This design was run with a modified .lib file in place of the original IHP SG13G2 PDK's. Gate delays, capacitances and power were changed (see the excerpt below), so these are not the results of the original IHP SG13G2. The PDK's .lef, .gds and wire RC files are unchanged.

===== src/rtl/lsu_mem_ctrl.sv =====
// Load/store controller in front of a word-addressed data memory: byte-addressed
// requests become word reads, read-modify-write for sub-word stores, and extended load data.
module lsu_mem_ctrl #(
   parameter int ADDR_WIDTH = 5,
   parameter int DATA_WIDTH = 32
) (
   input  logic                  i_clk,
   input  logic                  i_rst,
   input  logic                  i_req_valid,
   output logic                  o_req_ready,
   input  logic                  i_req_store,
   input  logic [1:0]            i_req_size,
   input  logic                  i_req_unsigned,
   input  logic [ADDR_WIDTH+1:0] i_req_addr,
   input  logic [DATA_WIDTH-1:0] i_req_wdata,
   output logic                  o_resp_valid,
   input  logic                  i_resp_ready,
   output logic [DATA_WIDTH-1:0] o_resp_rdata,
   output logic                  o_resp_err,
   output logic [ADDR_WIDTH-1:0] o_mem_addr,
   output logic [DATA_WIDTH-1:0] o_mem_wd,
   output logic                  o_mem_we,
   input  logic [DATA_WIDTH-1:0] i_mem_rd
);

   localparam logic [1:0] S_IDLE  = 2'd0;
   localparam logic [1:0] S_READ  = 2'd1;
   localparam logic [1:0] S_WRITE = 2'd2;
   localparam logic [1:0] S_RESP  = 2'd3;

   logic [1:0]            r_state;
   logic                  r_store;
   logic [1:0]            r_size;
   logic                  r_unsigned;
   logic [ADDR_WIDTH+1:0] r_addr;
   logic [DATA_WIDTH-1:0] r_wdata;
   logic [DATA_WIDTH-1:0] r_rdbuf;
   logic [DATA_WIDTH-1:0] r_rdata;
   logic                  r_err;

   logic                  w_illegal;
   logic [7:0]            w_byte;
   logic [15:0]           w_half;
   logic [DATA_WIDTH-1:0] w_load;
   logic [DATA_WIDTH-1:0] w_merge;

   assign w_illegal = (i_req_size == 2'b11)
                    | ((i_req_size == 2'b01) & i_req_addr[0])
                    | ((i_req_size == 2'b10) & (i_req_addr[1:0] != 2'b00));

   // Loads extract straight from the memory read port so the result is ready at the READ edge.
   always_comb begin
      w_byte = i_mem_rd[{r_addr[1:0], 3'b000} +: 8];
      w_half = r_addr[1] ? i_mem_rd[31:16] : i_mem_rd[15:0];
      case (r_size)
         2'b00:   w_load = {{(DATA_WIDTH-8){~r_unsigned & w_byte[7]}}, w_byte};
         2'b01:   w_load = {{(DATA_WIDTH-16){~r_unsigned & w_half[15]}}, w_half};
         default: w_load = i_mem_rd;
      endcase
   end

   always_comb begin
      w_merge = r_rdbuf;
      case (r_size)
         2'b00: w_merge[{r_addr[1:0], 3'b000} +: 8] = r_wdata[7:0];
         2'b01: begin
            if (r_addr[1]) w_merge[31:16] = r_wdata[15:0];
            else           w_merge[15:0]  = r_wdata[15:0];
         end
         default: w_merge = r_wdata;
      endcase
   end

   always_ff @(posedge i_clk or posedge i_rst) begin
      if (i_rst) begin
         r_state    <= S_IDLE;
         r_store    <= 1'b0;
         r_size     <= 2'b00;
         r_unsigned <= 1'b0;
         r_addr     <= '0;
         r_wdata    <= '0;
         r_rdbuf    <= '0;
         r_rdata    <= '0;
         r_err      <= 1'b0;
      end else begin
         case (r_state)
            S_IDLE: begin
               if (i_req_valid) begin
                  r_store    <= i_req_store;
                  r_size     <= i_req_size;
                  r_unsigned <= i_req_unsigned;
                  r_addr     <= i_req_addr;
                  r_wdata    <= i_req_wdata;
                  r_rdata    <= '0;
                  r_err      <= w_illegal;
                  r_state    <= w_illegal ? S_RESP : S_READ;
               end
            end
            S_READ: begin
               r_rdbuf <= i_mem_rd;
               if (!r_store) r_rdata <= w_load;
               r_state <= r_store ? S_WRITE : S_RESP;
            end
            S_WRITE: r_state <= S_RESP;
            S_RESP: begin
               if (i_resp_ready) r_state <= S_IDLE;
            end
            default: r_state <= S_IDLE;
         endcase
      end
   end

   // Memory-side outputs depend on registered state only, never on the request port.
   assign o_req_ready  = (r_state == S_IDLE) & ~i_rst;
   assign o_resp_valid = (r_state == S_RESP);
   assign o_resp_rdata = r_rdata;
   assign o_resp_err   = r_err;
   assign o_mem_addr   = r_addr[ADDR_WIDTH+1:2];
   assign o_mem_wd     = w_merge;
   assign o_mem_we     = (r_state == S_WRITE);

endmodule

===== config.mk =====
export PLATFORM = ihp-sg13g2
export DESIGN_NAME = lsu_mem_ctrl
export DESIGN_NICKNAME = d
export VERILOG_FILES = /design/src/rtl/lsu_mem_ctrl.sv
export SDC_FILE = /design/constraint.sdc
export NUM_CORES = 1
export LEC_CHECK = 0
export BUFFER_PORTS_ARGS = -buffer_cell sg13g2_buf_2
export CAP_MARGIN = 40
export CORE_MARGIN = 20
export CORE_UTILIZATION = 25
export DETAILED_ROUTE_END_ITERATION = 10
export LIB_FILES = /design/modified/sg13g2_stdcell_typ_1p20V_25C.lib
export SLEW_MARGIN = 20
export SYNTH_ARGS = -nofsm -noshare
export SYNTH_HDL_FRONTEND = slang
export SYNTH_SLANG_ARGS = --single-unit

===== constraint.sdc =====
create_clock -name i_clk -period 6.6 [get_ports i_clk]
set_input_delay 0.33 -clock i_clk [delete_from_list [all_inputs] [get_ports i_clk]]
set_output_delay 0.33 -clock i_clk [all_outputs]
set_load 0.03 [all_outputs]

===== ihp-sg13g2_excerpts/config.mk =====
# Excerpt of ihp-sg13g2/config.mk
# A value set with ?= is a default, which the design's own settings replace.
export DONT_USE_CELLS += \
sg13g2_lgcp_1 \
sg13g2_sighold \
sg13g2_slgcp_1 \
sg13g2_dfrbp_2
export CORE_MARGIN ?= 17.5
export PLACE_DENSITY ?= 0.65
export MIN_ROUTING_LAYER    ?= Metal2
export MAX_ROUTING_LAYER    ?= Metal5

===== ihp-sg13g2_excerpts/tech.lef =====
# Excerpt of ihp-sg13g2/lef/sg13g2_tech.lef
LAYER Metal1
  TYPE ROUTING ;
  DIRECTION HORIZONTAL ;
  PITCH 0.42 ;
  WIDTH 0.16 ;
END Metal1
LAYER Metal2
  TYPE ROUTING ;
  DIRECTION VERTICAL ;
  PITCH 0.48 ;
  WIDTH 0.20 ;
END Metal2
LAYER Metal3
  TYPE ROUTING ;
  DIRECTION HORIZONTAL ;
  PITCH 0.42 ;
  WIDTH 0.20 ;
END Metal3
LAYER Metal4
  TYPE ROUTING ;
  DIRECTION VERTICAL ;
  PITCH 0.48 ;
  WIDTH 0.20 ;
END Metal4
LAYER Metal5
  TYPE ROUTING ;
  DIRECTION HORIZONTAL ;
  PITCH 0.42 ;
  WIDTH 0.20 ;
END Metal5
# Excerpt of ihp-sg13g2/lef/sg13g2_stdcell.lef
SITE CoreSite
  CLASS CORE ;
  SIZE 0.48 BY 3.78 ;
END CoreSite

===== ihp-sg13g2_excerpts/setRC.tcl =====
# Excerpt of ihp-sg13g2/setRC.tcl
# Resistance in kohm and capacitance in pF, per um of wire. Final timing uses extracted values instead.
set_layer_rc -layer Metal2 -resistance 2.53519E-03 -capacitance 1.69121E-04
set_layer_rc -layer Metal3 -resistance 1.54329E-03 -capacitance 1.82832E-04
set_layer_rc -layer Metal4 -resistance 6.31424E-04 -capacitance 1.66454E-04
set_layer_rc -layer Metal5 -resistance 6.84051E-04 -capacitance 8.57431E-05
set_wire_rc -signal -resistance 2.07259E-03 -capacitance 1.73072E-04
set_wire_rc -clock -resistance 2.48603E-03 -capacitance 1.44812E-04

===== ihp-sg13g2_excerpts/modified/cells.lib =====
/* Modified .lib (not the original IHP SG13G2 values) */
/* An excerpt, not the whole library; the values are the modified ones that the flow read. Cells:
   for some kinds of gate, the type with the most total area after synthesis. Some cells of the
   worst setup path after synthesis are included. Some of that path's arcs have their delay table,
   with only the index points near the path's slews and loads. The other tables are samples, cut to
   their first index points. Other cells, attributes and tables are omitted. */
/* /design/modified/sg13g2_stdcell_typ_1p20V_25C.lib (modified) */
library (sg13g2_stdcell_typ_1p20V_25C) {
  delay_model : table_lookup;
  capacitive_load_unit (1,pf);
  leakage_power_unit : "1pW";
  time_unit : "1ns";
  voltage_unit : "1V";
  input_threshold_pct_fall : 50;
  input_threshold_pct_rise : 50;
  nom_voltage : 1.2;
  output_threshold_pct_fall : 50;
  output_threshold_pct_rise : 50;
  slew_lower_threshold_pct_fall : 20;
  slew_lower_threshold_pct_rise : 20;
  slew_upper_threshold_pct_fall : 80;
  slew_upper_threshold_pct_rise : 80;
  power_lut_template (POWER_7x7ds1) {
    variable_1 : input_transition_time;
    variable_2 : total_output_net_capacitance;
  }
  lu_table_template (TIMING_DELAY_7x7ds1) {
    variable_1 : input_net_transition;
    variable_2 : total_output_net_capacitance;
  }
  power_lut_template (passive_POWER_7x1ds1) {
    variable_1 : input_transition_time;
  }
  cell (sg13g2_a22oi_1) {
    area : 10.8486;
    cell_leakage_power : 93.0396;
    pin (Y) {
      direction : "output";
      function : "!((A1*A2)+(B1*B2))";
      timing () {
        related_pin : "A1";
        timing_sense : negative_unate;
        timing_type : combinational;
        cell_rise (TIMING_DELAY_7x7ds1) {
          index_1 ("0.0186, 0.0966, 0.174");
          index_2 ("0.001, 0.0234");
          values ( \
            "0.0611051, 0.209671", \
            "0.0926916, 0.247307", \
            "0.111475, 0.278634" \
          );
        }
      }
      internal_power () {
        related_pin : "B2";
        rise_power (POWER_7x7ds1) {
          index_1 ("0.0186, 0.0966");
          index_2 ("0.001, 0.0234");
          values ( \
            "0.00315501, 0.00345293", \
            "0.00283214, 0.00317724" \
          );
        }
      }
    }
    pin (A1) {
      direction : "input";
      capacitance : 0.00456231;
      rise_capacitance : 0.00452844;
      fall_capacitance : 0.00459618;
    }
    pin (A2) {
      direction : "input";
      capacitance : 0.00455066;
      rise_capacitance : 0.00462618;
      fall_capacitance : 0.00447517;
    }
    pin (B1) {
      direction : "input";
      capacitance : 0.00446567;
      rise_capacitance : 0.00466732;
      fall_capacitance : 0.00426403;
    }
    pin (B2) {
      direction : "input";
      capacitance : 0.00443262;
      rise_capacitance : 0.00452582;
      fall_capacitance : 0.00433944;
    }
  }
  cell (sg13g2_and2_1) {
    area : 9.072;
    cell_leakage_power : 123.849;
    pin (X) {
      direction : "output";
      function : "(A*B)";
      timing () {
        related_pin : "A";
        timing_sense : positive_unate;
        timing_type : combinational;
        cell_rise (TIMING_DELAY_7x7ds1) {
          index_1 ("0.0186, 0.0966");
          index_2 ("0.001, 0.0234, 0.039");
          values ( \
            "0.0755791, 0.153993, 0.203815", \
            "0.112275, 0.191799, 0.241534" \
          );
        }
      }
    }
    pin (A) {
      direction : "input";
      capacitance : 0.00353416;
      rise_capacitance : 0.00353667;
      fall_capacitance : 0.00353163;
    }
    pin (B) {
      direction : "input";
      capacitance : 0.00352521;
      rise_capacitance : 0.0035994;
      fall_capacitance : 0.00345101;
    }
  }
  cell (sg13g2_buf_16) {
    area : 45.36;
    pin (X) {
      direction : "output";
      function : "A";
      timing () {
        related_pin : "A";
        timing_sense : positive_unate;
        timing_type : combinational;
        cell_rise (TIMING_DELAY_7x7ds1) {
          index_1 ("0.0966, 0.174");
          index_2 ("0.001, 0.3744");
          values ( \
            "0.0889295, 0.160337", \
            "0.112125, 0.185448" \
          );
        }
      }
    }
    pin (A) {
      direction : "input";
      capacitance : 0.0248929;
      rise_capacitance : 0.0253103;
      fall_capacitance : 0.0244754;
    }
  }
  cell (sg13g2_buf_2) {
    area : 9.072;
    cell_leakage_power : 127.081;
    pin (X) {
      direction : "output";
      function : "A";
      timing () {
        related_pin : "A";
        timing_sense : positive_unate;
        timing_type : combinational;
        cell_fall (TIMING_DELAY_7x7ds1) {
          index_1 ("0.0186, 0.0966");
          index_2 ("0.001, 0.0468");
          values ( \
            "0.0579953, 0.11644", \
            "0.0924623, 0.152142" \
          );
        }
      }
    }
    pin (A) {
      direction : "input";
      capacitance : 0.00382412;
      rise_capacitance : 0.00388798;
      fall_capacitance : 0.00376026;
    }
  }
  cell (sg13g2_dfrbpq_1) {
    area : 48.9888;
    cell_leakage_power : 250.153;
    pin (Q) {
      direction : "output";
      function : "IQ";
      timing () {
        related_pin : "CLK";
        timing_sense : non_unate;
        timing_type : rising_edge;
        cell_rise (TIMING_DELAY_7x7ds1) {
          index_1 ("0.0186, 0.0966");
          index_2 ("0.001, 0.0234, 0.039, 0.0648");
          values ( \
            "0.204769, 0.290238, 0.346982, 0.441132", \
            "0.253987, 0.34021, 0.397106, 0.490786" \
          );
        }
      }
    }
    pin (CLK) {
      direction : "input";
      capacitance : 0.00268659;
      rise_capacitance : 0.00288027;
      fall_capacitance : 0.00246063;
      internal_power () {
        rise_power (passive_POWER_7x1ds1) {
          index_1 ("0.0186, 0.0966, 0.174");
          values ( \
            "0.00894791, 0.00863501, 0.00865639" \
          );
        }
      }
    }
    pin (D) {
      direction : "input";
      capacitance : 0.00137703;
      rise_capacitance : 0.00136724;
      fall_capacitance : 0.00138683;
    }
    pin (RESET_B) {
      direction : "input";
      capacitance : 0.00493406;
      rise_capacitance : 0.00494369;
      fall_capacitance : 0.00492603;
    }
    ff (IQ,IQN) {
      clear : "RESET_B'";
      clocked_on : "CLK";
      next_state : "D";
    }
  }
  cell (sg13g2_inv_1) {
    area : 5.4432;
    cell_leakage_power : 65.5233;
    pin (Y) {
      direction : "output";
      function : "!(A)";
      timing () {
        related_pin : "A";
        timing_sense : negative_unate;
        timing_type : combinational;
        cell_rise (TIMING_DELAY_7x7ds1) {
          index_1 ("0.0186, 0.0966, 0.174");
          index_2 ("0.001, 0.0234");
          values ( \
            "0.0271454, 0.112064", \
            "0.0525801, 0.16814", \
            "0.0652863, 0.21256" \
          );
        }
      }
    }
    pin (A) {
      direction : "input";
      capacitance : 0.00352696;
      rise_capacitance : 0.00359062;
      fall_capacitance : 0.00346332;
    }
  }
  cell (sg13g2_mux2_1) {
    area : 18.144;
    cell_leakage_power : 135.486;
    pin (X) {
      direction : "output";
      function : "(!S*A0)+(S*A1)";
      timing () {
        related_pin : "A0";
        timing_sense : positive_unate;
        timing_type : combinational;
        cell_rise (TIMING_DELAY_7x7ds1) {
          index_1 ("0.0186, 0.0966");
          index_2 ("0.001, 0.0234, 0.039");
          values ( \
            "0.126753, 0.240055, 0.311273", \
            "0.18373, 0.297566, 0.368939" \
          );
        }
      }
      internal_power () {
        related_pin : "S";
        rise_power (POWER_7x7ds1) {
          index_1 ("0.0186, 0.0966, 0.174");
          index_2 ("0.001, 0.0234");
          values ( \
            "0.00798756, 0.00832249", \
            "0.00790718, 0.00822512", \
            "0.00787972, 0.00813536" \
          );
        }
      }
    }
    pin (A0) {
      direction : "input";
      capacitance : 0.00305861;
      rise_capacitance : 0.00310531;
      fall_capacitance : 0.00301189;
    }
    pin (A1) {
      direction : "input";
      capacitance : 0.00317307;
      rise_capacitance : 0.00321959;
      fall_capacitance : 0.00312655;
    }
    pin (S) {
      direction : "input";
      capacitance : 0.00555534;
      rise_capacitance : 0.00560625;
      fall_capacitance : 0.00550443;
    }
  }
  cell (sg13g2_nand2_1) {
    area : 7.2576;
    cell_leakage_power : 43.0602;
    pin (Y) {
      direction : "output";
      function : "!(A*B)";
      timing () {
        related_pin : "A";
        timing_sense : negative_unate;
        timing_type : combinational;
        cell_rise (TIMING_DELAY_7x7ds1) {
          index_1 ("0.0186, 0.0966");
          index_2 ("0.001, 0.0234, 0.039");
          values ( \
            "0.0220365, 0.0842545, 0.126193", \
            "0.0423944, 0.125628, 0.169062" \
          );
        }
      }
    }
    pin (A) {
      direction : "input";
      capacitance : 0.00288593;
      rise_capacitance : 0.00292764;
      fall_capacitance : 0.00284422;
    }
    pin (B) {
      direction : "input";
      capacitance : 0.00297812;
      rise_capacitance : 0.00309603;
      fall_capacitance : 0.0028602;
    }
  }
  cell (sg13g2_nor2b_1) {
    area : 9.072;
    cell_leakage_power : 70.3393;
    pin (Y) {
      direction : "output";
      function : "!(A+!B_N)";
      timing () {
        related_pin : "A";
        timing_sense : negative_unate;
        timing_type : combinational;
        cell_fall (TIMING_DELAY_7x7ds1) {
          index_1 ("0.0186, 0.0966");
          index_2 ("0.001, 0.0234, 0.039");
          values ( \
            "0.0214276, 0.0722383, 0.106047", \
            "0.0422176, 0.117392, 0.154137" \
          );
        }
      }
    }
    pin (A) {
      direction : "input";
      capacitance : 0.00295271;
      rise_capacitance : 0.00302735;
      fall_capacitance : 0.00287808;
    }
    pin (B_N) {
      direction : "input";
      capacitance : 0.00228859;
      rise_capacitance : 0.00231909;
      fall_capacitance : 0.0022581;
    }
  }
  cell (sg13g2_o21ai_1) {
    area : 9.072;
    cell_leakage_power : 94.98;
    pin (Y) {
      direction : "output";
      function : "!((A1+A2)*B1)";
      timing () {
        related_pin : "A2";
        timing_sense : negative_unate;
        timing_type : combinational;
        cell_rise (TIMING_DELAY_7x7ds1) {
          index_1 ("0.0186, 0.0966, 0.174");
          index_2 ("0.0234, 0.039, 0.0648");
          values ( \
            "0.318055, 0.475892, 0.736629", \
            "0.370428, 0.528783, 0.789693", \
            "0.421589, 0.580587, 0.841554" \
          );
        }
      }
    }
    pin (A1) {
      direction : "input";
      capacitance : 0.00384357;
      rise_capacitance : 0.00394917;
      fall_capacitance : 0.00373797;
    }
    pin (A2) {
      direction : "input";
      capacitance : 0.00380828;
      rise_capacitance : 0.0040214;
      fall_capacitance : 0.00359517;
    }
    pin (B1) {
      direction : "input";
      capacitance : 0.00365898;
      rise_capacitance : 0.00376157;
      fall_capacitance : 0.00355639;
    }
  }
  cell (sg13g2_or2_1) {
    area : 9.072;
    cell_leakage_power : 68.937;
    pin (X) {
      direction : "output";
      function : "(A+B)";
      timing () {
        related_pin : "A";
        timing_sense : positive_unate;
        timing_type : combinational;
        cell_fall (TIMING_DELAY_7x7ds1) {
          index_1 ("0.0186, 0.0966, 0.174");
          index_2 ("0.001, 0.0234");
          values ( \
            "0.133529, 0.226621", \
            "0.175807, 0.270084", \
            "0.205337, 0.302037" \
          );
        }
      }
      timing () {
        related_pin : "B";
        timing_sense : positive_unate;
        timing_type : combinational;
        cell_fall (TIMING_DELAY_7x7ds1) {
          index_1 ("0.0186, 0.0966, 0.174");
          index_2 ("0.001, 0.0234, 0.039");
          values ( \
            "0.123863, 0.217145, 0.268777", \
            "0.169887, 0.264414, 0.316515", \
            "0.202529, 0.299238, 0.351674" \
          );
        }
      }
    }
    pin (A) {
      direction : "input";
      capacitance : 0.00311063;
      rise_capacitance : 0.00309872;
      fall_capacitance : 0.00312252;
    }
    pin (B) {
      direction : "input";
      capacitance : 0.00289437;
      rise_capacitance : 0.00295969;
      fall_capacitance : 0.00282904;
    }
  }
}

The following results are with the modified .lib, not the original.
**The excerpt's cells in the synthesized netlist**

Instances and area:

| cell type | number | total area (um^2) |
|---|---|---|
| dfrbpq_1 | 110 | 5,388.8 |
| mux2_1 | 112 | 2,032.1 |
| a22oi_1 | 64 | 694.3 |
| nand2_1 | 68 | 493.5 |
| buf_2 | 17 | 154.2 |
| o21ai_1 | 14 | 127.0 |
| nor2b_1 | 13 | 117.9 |
| inv_1 | 12 | 65.3 |
| buf_16 | 1 | 45.4 |
| and2_1 | 4 | 36.3 |
| or2_1 | 3 | 27.2 |
| types not in the excerpt (14) | 61 | 665.9 |
| total | 479 | 9,848.0 |

**Worst setup path after synthesis, arc by arc**

No wires, ideal clock.

- Path type: reg2out
- Clock arrival at the launching flip-flop: 0.0000 ns

Arc by arc:

| cell type | timing arc | transitions | slew at the input (ns) | fanout | load (pF) | arc delay (ns) |
|---|---|---|---|---|---|---|
| dfrbpq_1 | CLK to Q | rise to rise | 0.0000 | 1 | 0.0253 | 0.2853 |
| buf_16 | A to X | rise to rise | 0.1451 | 9 | 0.0819 | 0.1192 |
| nor2b_1 | A to Y | rise to fall | 0.0375 | 2 | 0.0064 | 0.0402 |
| or2_1 | B to X | fall to fall | 0.0356 | 1 | 0.0038 | 0.1454 |
| buf_2 | A to X | fall to fall | 0.0439 | 8 | 0.0337 | 0.1112 |
| or2_1 | A to X | fall to fall | 0.0603 | 1 | 0.0038 | 0.1677 |
| buf_2 | A to X | fall to fall | 0.0440 | 8 | 0.0288 | 0.1049 |
| o21ai_1 | A2 to Y | fall to rise | 0.0536 | 1 | 0.0300 | 0.4084 |

- Data arrival time: 1.3823 ns
- Required time: 6.2700 ns
- Slack: 4.8877 ns

The following results are with the modified .lib, not the original.
==> flow_summary.json <==
{
  "start_util_pct": 25.8,
  "route.detailed.drc": 0,
  "hold_viol": 0,
  "slowest_stage": "mux2_1",
  "drive_gt1_share_pct": 26.1,
  "ys_seq_area_share_pct": 54.7,
  "fin_crit_sh_pct": 37.4,
  "cp-start-kind": "register",
  "drtIter0Drc": 196,
  "path_cells": "buf_1 > inv_16 > buf_1 > a21oi_2 > mux2_1 > buf_2",
  "cts_hold_buf": 0,
  "hpwl_um": 22500,
  "min_period_ps": 2470,
  "worstPathRequired_ps": 6270,
  "worst_pin_slew_ps": 421,
  "pre_cts_ws_ps": 4490,
  "wl_um": 27100,
  "slowest_delay_ps": 410,
  "taps": 0,
  "crit_path_frequent_cell": "buf_1",
  "portBuffers": 151,
  "cts_buffers": 17,
  "antenna_left": 0,
  "setup_ws_ps": 4130,
  "synth.distinct_cells": 25,
  "grt_max_degree": 17,
  "yosys_most_used_dff": "dfrbpq_1",
  "synth_area_per_cell_sq_um": 20.6,
  "criticalPathCategory": "register to output port",
  "violations": "max-fanout violations",
  "instances_no_fill": 664,
  "core_area_sq_um": 38200,
  "clk_pin_slew_ps": 30,
  "hold_path.class": "input pin to register",
  "dieArea_sq_um": 56900,
  "utilization_pct": 31.3,
  "rsz0062_at_grt": "false",
  "vias": 4176,
  "antenna_found_initial": 0,
  "clock-root-buffer": "buf_8",
  "critical_path.endpoint_type": "output port",
  "die_w_um": 239,
  "yosysMostFrequentCell": "mux2_1",
  "grt_remaining_overflow": 0,
  "area_growth_pct": 21.6,
  "slew_headroom_pct": 83.2,
  "die_y_um": 239,
  "critPathMaxFanout": 8,
  "setup-tns-final_ps": 0,
  "gr-usage-all-layers_pct": 6.23,
  "place_inst": 645,
  "fmaxAchievable_mhz": 405,
  "diodes": 0,
  "ioPinCount": 152,
  "ys_ff_latch": 110,
  "clk_latency_ps": 340,
  "cts_resized": 0,
  "synth_area_leaders": "dfrbpq_1 55%, mux2_1 21%, a22oi_1 7.1%",
  "place.gp.congestion": 0.566,
  "vias_per_cell": 6.29,
  "synth_area_sq_um": 9850,
  "vdd_drop_max_mv": 2.62,
  "power.leakage_uw": 0.970,
  "maxCapViolCount": 0,
  "drv_slew": 0,
  "cts.sinks": 110,
  "drt-pass1-iter-count": 4,
  "grt_pass1_wl_um": 38100,
  "yosys_warnings": 1,
  "postCtsSetupBuffers": 0,
  "syn_inst": 479,
  "grt_pass1_vias": 4604,
  "setup_viol": 0,
  "skew_ps": 3.68,
  "cts_tree": "built",
  "wl_per_cell_um": 40.8,
  "status": "complete, but fails checks",
  "synth_common_cells": "112 x mux2_1, 110 x dfrbpq_1, 68 x nand2_1",
  "critPathArrivalTime_ps": 2140,
  "p_per_area_nw_per_um2": 270,
  "drv_fanout": 1,
  "synth_nets": 558,
  "power_uw": 3240,
  "final_nets": 743,
  "yosys.area.top_type_share_pct": 54.7,
  "num_rows": 51,
  "synth_top_cell_by_area": "dfrbpq_1",
  "cts_max_level": 4,
  "cts_max_path_buffers": 2
}
[placed cells by master (no fill, tap or decap)]
master	synthesis	layout
a21oi_1	8	8
a21oi_2	3	3
a22oi_1	64	64
and2_1	4	4
and3_1	1	1
buf_1	20	60
buf_16	1	16
buf_2	17	151
buf_8	1	1
dfrbpq_1	110	110
inv_1	12	12
inv_16	1	1
mux2_1	112	112
mux2_2	1	1
mux4_1	2	2
nand2_1	68	68
nand2b_1	2	2
nand3_1	9	9
nand3b_1	2	2
nor2_1	5	5
nor2b_1	13	13
nor3_1	2	2
o21ai_1	14	14
or2_1	3	3
[flip-flops by register name (all words and copies together) (netlist names), 2 cells and up]
register      flops
r_rdbuf          32
r_state           2
r_addr            7
r_size            2
r_wdata          32
o_resp_rdata     32
[metrics by stage]
stage / area (sq um) / hold slack [ps]
CTS: 12000 / 177
finish: 12000 / 198
global route: 12000 / 189
global placement: 11200 / 370
floorplan: 9850 / 349
detailed placement: 11200 / 370
[cell families (layout without fill, tap and decap cells)]
family          count (synthesis)  count (layout)  share of synthesized area, %
buf+inv                        56             241                          5.34
compound gates                 89              89                          9.52
simple gates                  109             109                          8.81
flops                         110             110                          54.7
mux                           115             115                          21.6
[where the power goes]
| part | internal (uW) | switching, uW |
|---|---|---|
| Clock | 374 | 218 |
| Combinational | 547 | 802 |
| Sequential | 1110 | 190 |
| Total | 2030 | 1210 |
[routing by layer]
layer / global-route usage (%) / wire, um / part of all wire [%] / up-vias
Metal1: - / - / - / 2161
Metal2: 14.9 / 14200 / 52 / 1954
Metal5: 0 / 0 / 0 / -
Metal4: 0 / 271 / 1.0 / 0
Metal3: 10.5 / 12600 / 47 / 61
[path summary, 6_finish.rpt]
check | endpoint | slack (ps) | start | cells past startpoint
worst max-delay path | o_mem_wd[5] | 4130 | r_addr[1]$_DFFE_PP0P_ | 6
min in group asynchronous | r_wdata[9]$_DFFE_PP0P_ | 510 | i_rst | 2
worst max register to register | o_resp_rdata[20]$_DFFE_PP0P_ | 4510 | r_state[0]$_DFFE_PP0P_ | 10
worst min register to register | o_resp_rdata[18]$_DFFE_PP0P_ | 380 | o_resp_rdata[18]$_DFFE_PP0P_ | 2
worst min-delay path | r_state[1]$_DFFE_PP0P_ | 200 | i_req_valid | 3
max in group asynchronous | r_wdata[17]$_DFFE_PP0P_ | 5330 | i_rst | 5
[critical path, delay by kind of cell, from the launching register on]
family	cells	cell delay [ps]
buffers and inverters	4	680
multiplexers	1	410
AO/OA/AOI/OAI	1	390
flip-flops	1	310
[final cells by class]
cell class                      count  area, sq um
Fill cell                        2491        26200
Multi-Input combinational cell    313         3940
Timing Repair Buffer              209         1790
Inverter                           13         99.8
Clock buffer                       19          764
Sequential cell                   110         5390
Note: power is estimated with default switching activity, not from simulation.
